### src/rtl/adc_conv_pkg.sv
// Shared helpers for the ADC I/Q converter: offset-binary to signed conversion and saturation.
package adc_conv_pkg;

  localparam int unsigned MaxW      = 32;
  localparam int unsigned AdcWDflt  = 8;
  localparam int unsigned PairWDflt = 2 * (AdcWDflt + 1);

  // 2x - (2^w - 1); exact for w < MaxW.
  function automatic logic signed [MaxW:0] offset_to_signed(input logic [MaxW-1:0] x,
                                                             input int unsigned w);
    logic [MaxW:0] ones;
    ones = '0;
    for (int unsigned i = 0; i < MaxW; i++) begin
      if (i < w) ones[i] = 1'b1;
    end
    return $signed({x, 1'b0}) - $signed(ones);
  endfunction

  function automatic logic signed [MaxW:0] sat_signed(input logic signed [MaxW:0] v,
                                                      input int unsigned width);
    logic signed [MaxW:0] hi;
    logic signed [MaxW:0] lo;
    hi = '0;
    for (int unsigned i = 0; i < MaxW; i++) begin
      if (i + 1 < width) hi[i] = 1'b1;
    end
    lo = ~hi;
    if (v > hi) return hi;
    if (v < lo) return lo;
    return v;
  endfunction

endpackage

### src/rtl/adc_sample_fifo.sv
// Synchronous show-ahead FIFO; output holds the last popped word while empty.
module adc_sample_fifo #(
  parameter int unsigned WIDTH = 18,
  parameter int unsigned DEPTH = 4
) (
  input  logic                       clk_i,
  input  logic                       rst_i,
  input  logic                       wr_en_i,
  input  logic [WIDTH-1:0]           wr_data_i,
  input  logic                       rd_en_i,
  output logic [WIDTH-1:0]           rd_data_o,
  output logic                       full_o,
  output logic                       empty_o,
  output logic [$clog2(DEPTH):0]     count_o
);

  localparam int unsigned AddrW = $clog2(DEPTH);

  logic [WIDTH-1:0] mem_q [DEPTH];
  logic [AddrW-1:0] wr_ptr_q, wr_ptr_d;
  logic [AddrW-1:0] rd_ptr_q, rd_ptr_d;
  logic [AddrW:0]   count_q, count_d;
  logic [WIDTH-1:0] hold_q, hold_d;
  logic             rd_ok, wr_ok;

  assign empty_o = (count_q == '0);
  assign full_o  = (count_q == (AddrW + 1)'(DEPTH));
  assign count_o = count_q;

  // A full FIFO still accepts a write when the same cycle pops.
  assign rd_ok = rd_en_i & ~empty_o;
  assign wr_ok = wr_en_i & (~full_o | rd_ok);

  always_comb begin
    wr_ptr_d = wr_ptr_q;
    rd_ptr_d = rd_ptr_q;
    count_d  = count_q;
    hold_d   = hold_q;
    if (wr_ok) wr_ptr_d = wr_ptr_q + AddrW'(1);
    if (rd_ok) begin
      rd_ptr_d = rd_ptr_q + AddrW'(1);
      hold_d   = mem_q[rd_ptr_q];
    end
    if (wr_ok && !rd_ok) count_d = count_q + (AddrW + 1)'(1);
    if (!wr_ok && rd_ok) count_d = count_q - (AddrW + 1)'(1);
  end

  always_ff @(posedge clk_i) begin
    if (rst_i) begin
      wr_ptr_q <= '0;
      rd_ptr_q <= '0;
      count_q  <= '0;
      hold_q   <= '0;
    end else begin
      wr_ptr_q <= wr_ptr_d;
      rd_ptr_q <= rd_ptr_d;
      count_q  <= count_d;
      hold_q   <= hold_d;
    end
  end

  always_ff @(posedge clk_i) begin
    if (wr_ok) mem_q[wr_ptr_q] <= wr_data_i;
  end

  assign rd_data_o = empty_o ? hold_q : mem_q[rd_ptr_q];

endmodule

### src/rtl/adc_iq_signed_conv.sv
// ADC I/Q capture, offset-binary to signed conversion and stream FIFO.
// Optional DC removal stage enabled by defining ADC_DC_REMOVE_EN.
module adc_iq_signed_conv
  import adc_conv_pkg::*;
#(
  parameter int unsigned ADC_W       = AdcWDflt,
  parameter int unsigned FIFO_DEPTH  = 4,
  parameter int unsigned SYNC_STAGES = 2,
  parameter int unsigned CNT_W       = 8,
  parameter int unsigned DC_SHIFT    = 4
) (
  input  logic             clk,
  input  logic             rst,
  input  logic [ADC_W-1:0] adc_i,
  input  logic [ADC_W-1:0] adc_q,
  input  logic             adc_eoc,
  output logic [ADC_W:0]   out_i,
  output logic [ADC_W:0]   out_q,
  output logic             out_valid,
  input  logic             out_ready,
  output logic             overflow,
  output logic [CNT_W-1:0] drop_cnt
);

  localparam int unsigned OutW  = ADC_W + 1;
  localparam int unsigned PairW = 2 * OutW;

  // Sync/history reset high so an eoc held across reset is not a rising edge.
  logic [SYNC_STAGES-1:0] sync_q;
  logic                   eoc_prev_q;
  logic                   eoc_rise;

  always_ff @(posedge clk) begin
    if (rst) begin
      sync_q     <= '1;
      eoc_prev_q <= 1'b1;
    end else begin
      sync_q     <= {sync_q[SYNC_STAGES-2:0], adc_eoc};
      eoc_prev_q <= sync_q[SYNC_STAGES-1];
    end
  end

  assign eoc_rise = sync_q[SYNC_STAGES-1] & ~eoc_prev_q;

  logic             cap_vld_q;
  logic [ADC_W-1:0] cap_i_q, cap_q_q;

  always_ff @(posedge clk) begin
    if (rst) begin
      cap_vld_q <= 1'b0;
      cap_i_q   <= '0;
      cap_q_q   <= '0;
    end else begin
      cap_vld_q <= eoc_rise;
      if (eoc_rise) begin
        cap_i_q <= adc_i;
        cap_q_q <= adc_q;
      end
    end
  end

  logic signed [OutW-1:0] y_i, y_q;
  assign y_i = OutW'(offset_to_signed(MaxW'(cap_i_q), ADC_W));
  assign y_q = OutW'(offset_to_signed(MaxW'(cap_q_q), ADC_W));

  logic             wr_en;
  logic [PairW-1:0] wr_data;

`ifdef ADC_DC_REMOVE_EN
  localparam int unsigned AccW = OutW + DC_SHIFT;

  logic signed [AccW-1:0] acc_i_q, acc_q_q;
  logic signed [OutW:0]   diff_i, diff_q;
  logic signed [OutW-1:0] res_i, res_q;
  logic signed [OutW-1:0] dc_i_q, dc_q_q;
  logic                   dc_vld_q;

  // The shifted estimate always fits OutW bits, so truncation keeps its value.
  assign diff_i = (OutW + 1)'(y_i) - (OutW + 1)'(acc_i_q >>> DC_SHIFT);
  assign diff_q = (OutW + 1)'(y_q) - (OutW + 1)'(acc_q_q >>> DC_SHIFT);
  assign res_i  = OutW'(sat_signed((MaxW + 1)'(diff_i), OutW));
  assign res_q  = OutW'(sat_signed((MaxW + 1)'(diff_q), OutW));

  always_ff @(posedge clk) begin
    if (rst) begin
      acc_i_q  <= '0;
      acc_q_q  <= '0;
      dc_i_q   <= '0;
      dc_q_q   <= '0;
      dc_vld_q <= 1'b0;
    end else begin
      dc_vld_q <= cap_vld_q;
      if (cap_vld_q) begin
        acc_i_q <= acc_i_q + AccW'(diff_i);
        acc_q_q <= acc_q_q + AccW'(diff_q);
        dc_i_q  <= res_i;
        dc_q_q  <= res_q;
      end
    end
  end

  assign wr_en   = dc_vld_q;
  assign wr_data = {dc_i_q, dc_q_q};
`else
  assign wr_en   = cap_vld_q;
  assign wr_data = {y_i, y_q};
`endif

  logic [PairW-1:0] rd_data;
  logic             fifo_full, fifo_empty;
  logic             pop, drop;

  adc_sample_fifo #(
    .WIDTH (PairW),
    .DEPTH (FIFO_DEPTH)
  ) u_fifo (
    .clk_i     (clk),
    .rst_i     (rst),
    .wr_en_i   (wr_en),
    .wr_data_i (wr_data),
    .rd_en_i   (out_ready),
    .rd_data_o (rd_data),
    .full_o    (fifo_full),
    .empty_o   (fifo_empty),
    .count_o   ()
  );

  assign pop  = out_ready & ~fifo_empty;
  assign drop = wr_en & fifo_full & ~pop;

  logic [CNT_W-1:0] drop_cnt_q, drop_cnt_d;
  logic             overflow_q, overflow_d;

  always_comb begin
    drop_cnt_d = drop_cnt_q;
    overflow_d = overflow_q;
    if (drop) begin
      overflow_d = 1'b1;
      if (drop_cnt_q != '1) drop_cnt_d = drop_cnt_q + CNT_W'(1);
    end
  end

  always_ff @(posedge clk) begin
    if (rst) begin
      drop_cnt_q <= '0;
      overflow_q <= 1'b0;
    end else begin
      drop_cnt_q <= drop_cnt_d;
      overflow_q <= overflow_d;
    end
  end

  assign out_valid = ~fifo_empty;
  assign out_i     = rd_data[PairW-1:OutW];
  assign out_q     = rd_data[OutW-1:0];
  assign overflow  = overflow_q;
  assign drop_cnt  = drop_cnt_q;

endmodule

### config.mk
export PLATFORM = ihp-sg13g2
export DESIGN_NAME = adc_iq_signed_conv
export DESIGN_NICKNAME = d
export VERILOG_FILES = /design/src/rtl/adc_conv_pkg.sv /design/src/rtl/adc_sample_fifo.sv /design/src/rtl/adc_iq_signed_conv.sv
export SDC_FILE = /design/constraint.sdc
export NUM_CORES = 1
export LEC_CHECK = 0
export BUFFER_PORTS_ARGS = -buffer_cell sg13g2_buf_2
export CORE_MARGIN = 18
export CORE_UTILIZATION = 40
export DETAILED_ROUTE_END_ITERATION = 8
export HOLD_SLACK_MARGIN = 0.1
export PLACE_DENSITY = 0.62
export SKIP_CTS_REPAIR_TIMING = 1
export SLEW_MARGIN = 20
export SYNTH_ARGS = -nofsm -noshare
export SYNTH_HDL_FRONTEND = slang
export SYNTH_SLANG_ARGS = --single-unit
### constraint.sdc
create_clock -name clk -period 1.91 [get_ports clk]
set_input_delay 0.2865 -clock clk [delete_from_list [all_inputs] [get_ports clk]]
set_output_delay 0.2865 -clock clk [all_outputs]
set_load 0.02 [all_outputs]
# After elaboration in Yosys (flattened, before gate mapping)
# Memory sizes are Yosys's and may differ from the RTL's. A register that Yosys moved wholly into a read port is not among the register bits.
# Index checks and enable logic that the tools add are counted.
# W data, S select, Z words.
classes:
  n_addsub: 7
  n_eq_ne: 2
  mux: 7
  n_bitwise: 10
  n_reduce_logical: 7
op_table:
  columns: ["cell", "count"]
  rows:
  - ["$mux W18", 1]
  - ["$sub A9 B8 Y9 const B", 2]
  - ["$add A8 B1 Y8 const B", 1]
  - ["$ne A8 B8 Y1 const B", 1]
  - ["$mux W3", 2]
  - ["$and A1 B1 Y1", 5]
  - ["$add A2 B1 Y2 const B", 2]
  - ["$mux W2", 2]
  - ["$not A1 Y1", 4]
  - ["$add A3 B1 Y3 const B", 1]
  - ["$eq A3 B3 Y1 const B", 1]
  - ["$logic_not A3 Y1", 1]
  - ["$sub A3 B1 Y3 const B", 1]
  - ["$logic_and A1 B1 Y1", 2]
  - ["$logic_not A1 Y1", 2]
  - ["$mux W1", 2]
  - ["$reduce_and A2 Y1", 1]
  - ["$reduce_bool A2 Y1", 1]
  - ["$or A1 B1 Y1", 1]
word_totals:
  elab_cells: 45
  mem_count: 1
  output_inout_bits: 28
  reg_bits: 54
  inputBits: 20
  mem_bits_rw: 72
memory_table:
  columns: ["memory", "depth", "word_bits", "read_ports", "rd_clocked_by_memory_dff", "write_ports", "line_no", "source"]
  rows:
  - ["u_fifo.mem_q", 4, 18, 1, 1, 1, "adc_sample_fifo.sv:19", "logic [WIDTH-1:0] mem_q [DEPTH];"]

# Logic depth before layout (Yosys ltp)
# Gate-level depths: netlist of the first run.
logic_depth:
  word_depth: 8
  ltp_mapped: 8
  mapped_depth_nobuf: 4

# Modules after synthesis
# From an unflattened synthesis of the first run, not the netlist that was laid out.
hier_totals:
  cells_unflattened: 446
  hier_area_um2: 10681.4
by_module_without_submodules:
  columns: ["mod", "seq_area_each_um2", "area_per_inst_um2", "cells_each", "instances"]
  rows:
  - ["adc_sample_fifo", 4849.9, 8369.8, 311, 1]
  - ["adc_iq_signed_conv", 1420.7, 2311.5, 135, 1]

# Worst setup path before layout of the first run
# No wires, ideal clock.
synth_path:
  path_type: "flip-flop to output port"
  startpoint: "register u_fifo.count_q[0], in the netlist u_fifo.count_o[0]"
  endpoint: "output port out_q[0]"
  n_path_buf: 5
  path_stages_with_launch: 8
  arrival_time_ns: 1.131
  slack_ns: 0.493
  cell_sequence: "dfrbpq_1 -> buf_8 -> or3_2 -> buf_2 -> buf_2 -> buf_2 -> nand2b_1 -> buf_1"
synth_between:
  elab_chain_len: 2
synth_lines:
  columns: ["element", "line_no", "source"]
  rows:
  - ["from (decl)", "adc_sample_fifo.sv:22", "logic [AddrW:0] count_q, count_d;"]
  - ["from (signal assigned)", "adc_sample_fifo.sv:57", "count_q <= count_d;"]
  - ["$logic_not A3 Y1", "adc_sample_fifo.sv:26", "assign empty_o = (count_q == '0);"]
  - ["$mux W18", "adc_sample_fifo.sv:66", "assign rd_data_o = empty_o ? hold_q : mem_q[rd_ptr_q];"]
  - ["to (decl)", "adc_iq_signed_conv.sv:18", "output logic [ADC_W:0] out_q,"]
# Every way passes these cells.

==> metrics.log, run 1 <==
[metrics] global placer's final weighted congestion: about 0.48
[metrics] Seq/Total Area, Yosys: between 50 and 60%
[metrics] Clock Skew: around 7.1 ps
[metrics] synthesized area divided by synthesized cell count: ~24 um2
[metrics] Top Ports: between 40 and 50
[metrics] vertical die dimension: ~200 um
[metrics] average wire per cell in the routed design: 25.0 um
[metrics] cell with the most instances on the worst path: sg13g2_buf_2
[metrics] number of max-fanout violations in the final report: 1
[metrics] Area growth, synth to finish: 28.1%
[metrics] floorplan core area: between 20000 and 25000 um2
[metrics] Final TNS setup: 0 ps
[metrics] share of the clock period used by the worst path: roughly 92%
[metrics] detailed router's first-iteration violation count: 140
[metrics] Tightest Pin Transition: around 400 ps
[metrics] number of global-route vias before repair: around 3900
[metrics] Mapped Area: around 10000 um2
[metrics] number of maximum-capacitance violations: 0
[metrics] drt via density: about 5.3
[metrics] min-delay worst type: input pin to flip-flop
[metrics] Setup crit end kind: output pin
[metrics] starting utilization of the core area: approximately two fifths
[metrics] critical path arrival: roughly 1500 ps
[metrics] number of pins with negative max-slew slack in the final report: 0
[metrics] final hold violations: 0
[metrics] antenna violations before repair: 0
[metrics] share of cells above drive strength 1: 18.9%
[metrics] maximum number of buffers from clock root to sink: 3
[metrics] Final HPWL DP: between 10000 and 15000 um
[metrics] Setup violations, final: 0
[metrics] Antenna Cells: 0
[metrics] TritonCTS Buffers: between 40 and 50
[metrics] overall track demand over capacity in global routing: around 6%
[metrics] Well-Tap Cells: 0
[metrics] overflow left after global routing: 0
[metrics] violations in the final reports: max-fanout violations
[metrics] Root Buffer Master: sg13g2_buf_8
[metrics] clk slew on worst S/H paths: 20 ps
[metrics] maximum number of pins on one net before global-route repair: 17
[metrics] post-layout net count: 676
[metrics] chip width: 195 um
[metrics] # H-tree levels: 5
[metrics] peak fanout along the critical path: 8
[metrics] number of clock sinks seen by CTS: approximately 120
[metrics] RSZ-0062 raised after global routing: no
[metrics] Skew-Pair Late Insertion Delay: roughly 370 ps
[metrics] chain of cells forming the critical path: buf_2 > mux4_1 > mux2_1 > buf_2
[metrics] DR DRC count: 0
[metrics] cell count after placement: 590
[metrics] Fill cells: roughly 1300
[metrics] worst-path cell with the longest stage delay: sg13g2_mux4_1
[metrics] count of TritonRoute iterations in the first routing pass: 4
[metrics] total buffers and inverters traversed by the critical path: 2
[metrics] wire length of the first global-routing pass: about 26000 um
[metrics] DR vias: approximately 3500
[metrics] Routed WL: 16600 um
[metrics] Seq cells post-synth: around 120
[metrics] final critical delay including setup and external delays: ~1800 ps
[metrics] path type of the worst setup path: flip-flop to output pin
[metrics] Syn. warnings: 1
[metrics] buffers added on ports: between 40 and 50
[metrics] Max Clock Freq: 0.569 GHz
[metrics] cell count after synthesis: between 400 and 500
[metrics] worst relative slew slack: a little over four fifths
[metrics] die area: ~38000 um2
[metrics] count of antenna-violating nets left after detailed routing: 0
[metrics] clock tree from TritonCTS: built
[metrics] leakage power: slightly above 800 nW
[metrics] total power per unit cell area: 551 nW/um2
[metrics] utilization after layout: 52.6%
[metrics] required time at the endpoint of the critical path: 1620 ps
[metrics] total number of placement rows: 41
[metrics] unique cell type count in the Yosys netlist: 34
[metrics] crit-path max cell delay: around 310 ps
[metrics] number of non-filler instances in the completed layout: approximately 660
[metrics] Max IR drop VDD: a little over 9 mV
[metrics] crit path launch type: flip-flop
[metrics] dominant delay contributor by cell family on the critical path: multiplexers
[metrics] outcome: finished, violations left
metrics by stage:
| stage | instance area, um2 | power [W] | setup WS [ps] | hold WS, ps |
|---|---|---|---|---|
| final | 12900 | 0.00712 | 153 | 105 |
| after global routing | 12900 | 0.00732 | 69.2 | 101 |
| after CTS | 12700 | 0.00714 | 118 | 75.4 |
| after detailed placement | 11100 | 0.00366 | 343 | 270 |
| after global placement | 11100 | 0.00366 | 400 | 268 |
| after floorplan | 10900 | 0.00362 | 493 | 266 |
kinds of logic after synthesis:
logic type	share of synthesized area [%]
xor+xnor	0.576
other cells	0.0720
flops	57.9
mux	20.9
buf+inv	5.26
simple gates	9.40
compound gates	5.91
synthesized netlist by cell type (all sizes together):
library cell  number  area [um2]
and2              18         163
nand3b             2        25.4
buf               32         475
or3                7        96.2
dfrbpq           119        5830
nor4               1        21.8
a21oi             32         296
inv               10        54.4
tiehi              1        7.26
or2                5        47.2
xor2               4        58.1
nand4              2        21.8
nand2b             5        50.8
mux2              81        1500
and3               1        12.7
nor3               7        63.5
nand2             37         269
o21ai              9        81.6
a21o              16         203
nand3              4        36.3
mux4              16         610
nor2b              5        45.4
nor2              12        94.3
a221oi             1        14.5
worst paths after layout:
check	startpoint	end	slack, ps	depth (start not counted)
worst min register to register	sync_q[0]	sync_q[1]	280	1
worst max-delay path	flip-flop	out_i[5]	150	4
worst max register to register	u_fifo.count_o[0]	u_fifo.mem_q[2][2]	350	6
worst min-delay path	adc_q[1]	cap_q_q[1]	100	3
worst reg2reg max path, delay by kind of cell, from the launching register on:
family          cells  stage delay (ps)
simple gates        2              420
buf+inv             2              500
compound gates      1              120
mux                 1              230
flops               1              180
flip-flops by register name (all words and copies together), names as in the netlist, 2 cells and up, named ones only:
signal / flops
u_fifo.mem_q: 64
sync_q: 2
cap_i_q: 8
u_fifo.rd_ptr_q: 2
u_fifo.hold_q: 17
drop_cnt: 8
u_fifo.count_o: 3
cap_q_q: 8
u_fifo.wr_ptr_q: 2
cell type report:
cell class / count / area (um2) / area share (%)
flip-flops and latches: 119 / 5830 / 45.2
multi-input cells: 265 / 3710 / 28.7
clock buffers: 49 / 1500 / 11.7
repair buffers: 92 / 894 / 6.93
tie cells: 119 / 864 / 6.69
inverters: 10 / 54.4 / 0.422
clock inverters: 9 / 49.0 / 0.380
per-layer routing:
layer	routed length [um]	GRT usage, %	vias up	part of all wire, %
Metal4	121	0	2	0.73
Metal1	-	-	1955	-
Metal5	2	0	-	0.012
Metal2	8850	14.8	1563	53
Metal3	7600	10.0	22	46
where the power goes:
| part | switching [W] | internal (W) |
|---|---|---|
| Combinational | 0.0000790 | 0.0000976 |
| Sequential | 0.0000265 | 0.00345 |
| Clock | 0.000969 | 0.00249 |
cell usage in the layout, fill, tap and decap left out, drive strengths merged, types with 7 or more instances in the layout:
cell / instances
dfrbpq: 119
nor3: 7
mux4: 16
nor2: 12
nand2: 37
buf: 126
dlygate4sd3: 15
mux2: 81
a21o: 16
tiehi: 119
a21oi: 32
or3: 7
inv: 19
o21ai: 9
and2: 18
No activity file was read; power rests on OpenSTA's default activity.
==> inputs of run 2 (changes only) <==
--- a/config.mk
+++ b/config.mk
@@ -6,11 +6,13 @@
 export NUM_CORES = 1
 export LEC_CHECK = 0
 export BUFFER_PORTS_ARGS = -buffer_cell sg13g2_buf_2
+export CELL_PAD_IN_SITES_DETAIL_PLACEMENT = 2
+export CELL_PAD_IN_SITES_GLOBAL_PLACEMENT = 2
 export CORE_MARGIN = 18
 export CORE_UTILIZATION = 40
 export DETAILED_ROUTE_END_ITERATION = 8
 export HOLD_SLACK_MARGIN = 0.1
-export PLACE_DENSITY = 0.62
+export PLACE_DENSITY = 0.78
 export SKIP_CTS_REPAIR_TIMING = 1
 export SLEW_MARGIN = 20
 export SYNTH_ARGS = -nofsm -noshare
==> metrics.log, run 2 (synthesis results as in run 1) <==
[metrics] clk slew on worst S/H paths: 20 ps (about the same)
[metrics] outcome: finished, violations left
[metrics] total power per unit cell area: 556 nW/um2 (+0.74%)
[metrics] number of global-route vias before repair: 4182 (+6.1%)
[metrics] Antenna Cells: 0 (unchanged)
[metrics] Final HPWL DP: 13500 um (+9.9%)
[metrics] leakage power: 809 nW (-0.63%)
[metrics] largest registers in the final layout: u_fifo.mem_q x64, u_fifo.hold_q x17
[metrics] Tightest Pin Transition: 332 ps (-66.1 ps)
[metrics] clock tree from TritonCTS: built
[metrics] peak fanout along the critical path: 6 (-2)
[metrics] DR vias: 3624 (+2.3%)
[metrics] Max Clock Freq: 0.562 GHz (-1.3%)
[metrics] share of cells above drive strength 1: 18.4% (-0.45 points)
[metrics] Metal3 wire len: 8190 um (+7.7%)
[metrics] total number of placement rows: 41 (unchanged)
[metrics] Routed WL: 19100 um (+15%)
[metrics] min-delay worst type: input pin to flip-flop
[metrics] maximum number of pins on one net before global-route repair: 17 (unchanged)
[metrics] FF/Latch Area: 5830 um2 (unchanged)
[metrics] launch instance of the worst min-delay path: adc_q[4]
[metrics] die area: 37900 um2 (unchanged)
[metrics] overall track demand over capacity in global routing: 6.78% (+0.70 points)
[metrics] Root Buffer Master: sg13g2_buf_8
[metrics] number of maximum-capacitance violations: 0 (unchanged)
[metrics] buffers added on ports: 47 (unchanged)
[metrics] # H-tree levels: 5 (unchanged)
[metrics] PnR Total Power: 0.00716 W (+0.55%)
[metrics] maximum number of buffers from clock root to sink: 3 (unchanged)
[metrics] most flop-heavy register: u_fifo.mem_q
[metrics] Largest register FFs: 64 (unchanged)
[metrics] number of clock sinks seen by CTS: 119 (unchanged)
[metrics] path type of the worst setup path: flip-flop to output pin
[metrics] Setup crit end kind: output pin
[metrics] Clock Skew: 6.22 ps (-0.880 ps)
[metrics] chip width: 195 um (unchanged)
[metrics] RSZ-0062 raised after global routing: no
[metrics] Metal4 layer wire length in the routed design: 57 um (-53%)
[metrics] count of antenna-violating nets left after detailed routing: 0 (unchanged)
[metrics] Top Ports: 48 (unchanged)
[metrics] vertical die dimension: 195 um (unchanged)
[metrics] final critical delay including setup and external delays: 1780 ps (+23.1 ps)
[metrics] global placer's final weighted congestion: 0.494 (+3.0%)
[metrics] number of max-fanout violations in the final report: 1 (unchanged)
[metrics] average wire per cell in the routed design: 28.8 um (+15%)
[metrics] Area growth, synth to finish: 27.8%
[metrics] share of the clock period used by the worst path: 93.2% (+1.2 points)
[metrics] starting utilization of the core area: 41.0% (unchanged)
[metrics] final hold violations: 0 (unchanged)
[metrics] TritonCTS Buffers: 49 (unchanged)
[metrics] critical path arrival: 1490 ps (+20 ps)
[metrics] floorplan core area: 24500 um2 (unchanged)
[metrics] startpoint of the worst-slack reg-to-reg timing path: u_fifo.count_o[1]
[metrics] Well-Tap Cells: 0 (unchanged)
[metrics] post-route Metal2 wirelength: 10800 um (+22%)
[metrics] violations in the final reports: max-fanout violations
[metrics] post-layout net count: 676 (unchanged)
[metrics] crit path launch type: flip-flop
[metrics] worst relative slew slack: 86.7% (+2.6 points)
[metrics] number of pins with negative max-slew slack in the final report: 0 (unchanged)
[metrics] count of TritonRoute iterations in the first routing pass: 4 (unchanged)
[metrics] Fill cells: 1424 (+6.9%)
[metrics] overflow left after global routing: 0 (unchanged)
[metrics] wire length of the first global-routing pass: 29400 um (+12%)
[metrics] Final TNS setup: 0 ps (unchanged)
[metrics] Max IR drop VDD: 10.5 mV (+14%)
[metrics] required time at the endpoint of the critical path: 1620 ps (about the same)
[metrics] antenna violations before repair: 0 (unchanged)
[metrics] commonest cells after routing, fill and taps aside: 119 x sg13g2_dfrbpq_1, 119 x sg13g2_tiehi, 65 x sg13g2_mux2_1, 47 x sg13g2_buf_2, 37 x sg13g2_nand2_1
[metrics] detailed router's first-iteration violation count: 170 (+21%)
[metrics] DR DRC count: 0 (unchanged)
[metrics] Skew-Pair Late Insertion Delay: 370 ps (about the same)
[metrics] drt via density: 5.47 (+2.3%)
[metrics] multi-input logic area: 3710 um2 (unchanged)
[metrics] Setup violations, final: 0 (unchanged)
[run 2: cell types whose count changed in the layout (fill, tap and decap cells not counted)]
cell,delta
sg13g2_buf_2,-3
sg13g2_buf_1,+5
sg13g2_dlygate4sd3_1,-2
[run 2: area by class of cell]
type | count | share of cell area, %
multi-input cells | 265 | 28.8
repair buffers | 92 | 6.76
flip-flops and latches | 119 | 45.3
clock buffers | 49 | 11.7
tie cells | 119 | 6.71
clock inverters | 9 | 0.380
inverters | 10 | 0.423
[run 2: worst max-delay path: stages (launching register included)]
cell             delay, ps
sg13g2_dfrbpq_1        190
sg13g2_buf_1           290
sg13g2_mux4_1          340
sg13g2_mux2_1          180
sg13g2_buf_2           120
[run 2: report_power, final]
group | switching (W) | internal (W)
Sequential | 0.0000283 | 0.00345
Combinational | 0.0000883 | 0.0000958
Clock | 0.000998 | 0.00249
Total | 0.00111 | 0.00604
[run 2: per-stage QoR]
step / worst slack (ps) / std cells / utilization (%) / hold slack [ps] / instance area (um2)
floorplan: 493 / 545 / - / 266 / 10900
global placement: 465 / 592 / 45.3 / 272 / 11100
detailed placement: 437 / 592 / 45.3 / 278 / 11100
CTS: 84.9 / 650 / 51.6 / 68.9 / 12700
global route: 2.55 / 663 / 52.5 / 99.9 / 12900
finish: 130 / 663 / 52.5 / 102 / 12900
[run 2: layer usage]
layer	GRT usage (%)	up-vias	part of all wire (%)
Metal5	0	-	0
Metal4	0	0	0.30
Metal3	10.6	10	43
Metal1	-	1960	-
Metal2	17.2	1654	57
[run 2: final timing paths]
| kind | end | slack [ps] | depth (start not counted) |
|---|---|---|---|
| hold reg to reg | overflow | 280 | 2 |
| setup / recovery | out_q[1] | 130 | 4 |
| setup reg to reg | u_fifo.mem_q[2][3] | 430 | 5 |
| hold / removal | cap_q_q[4] | 100 | 3 |
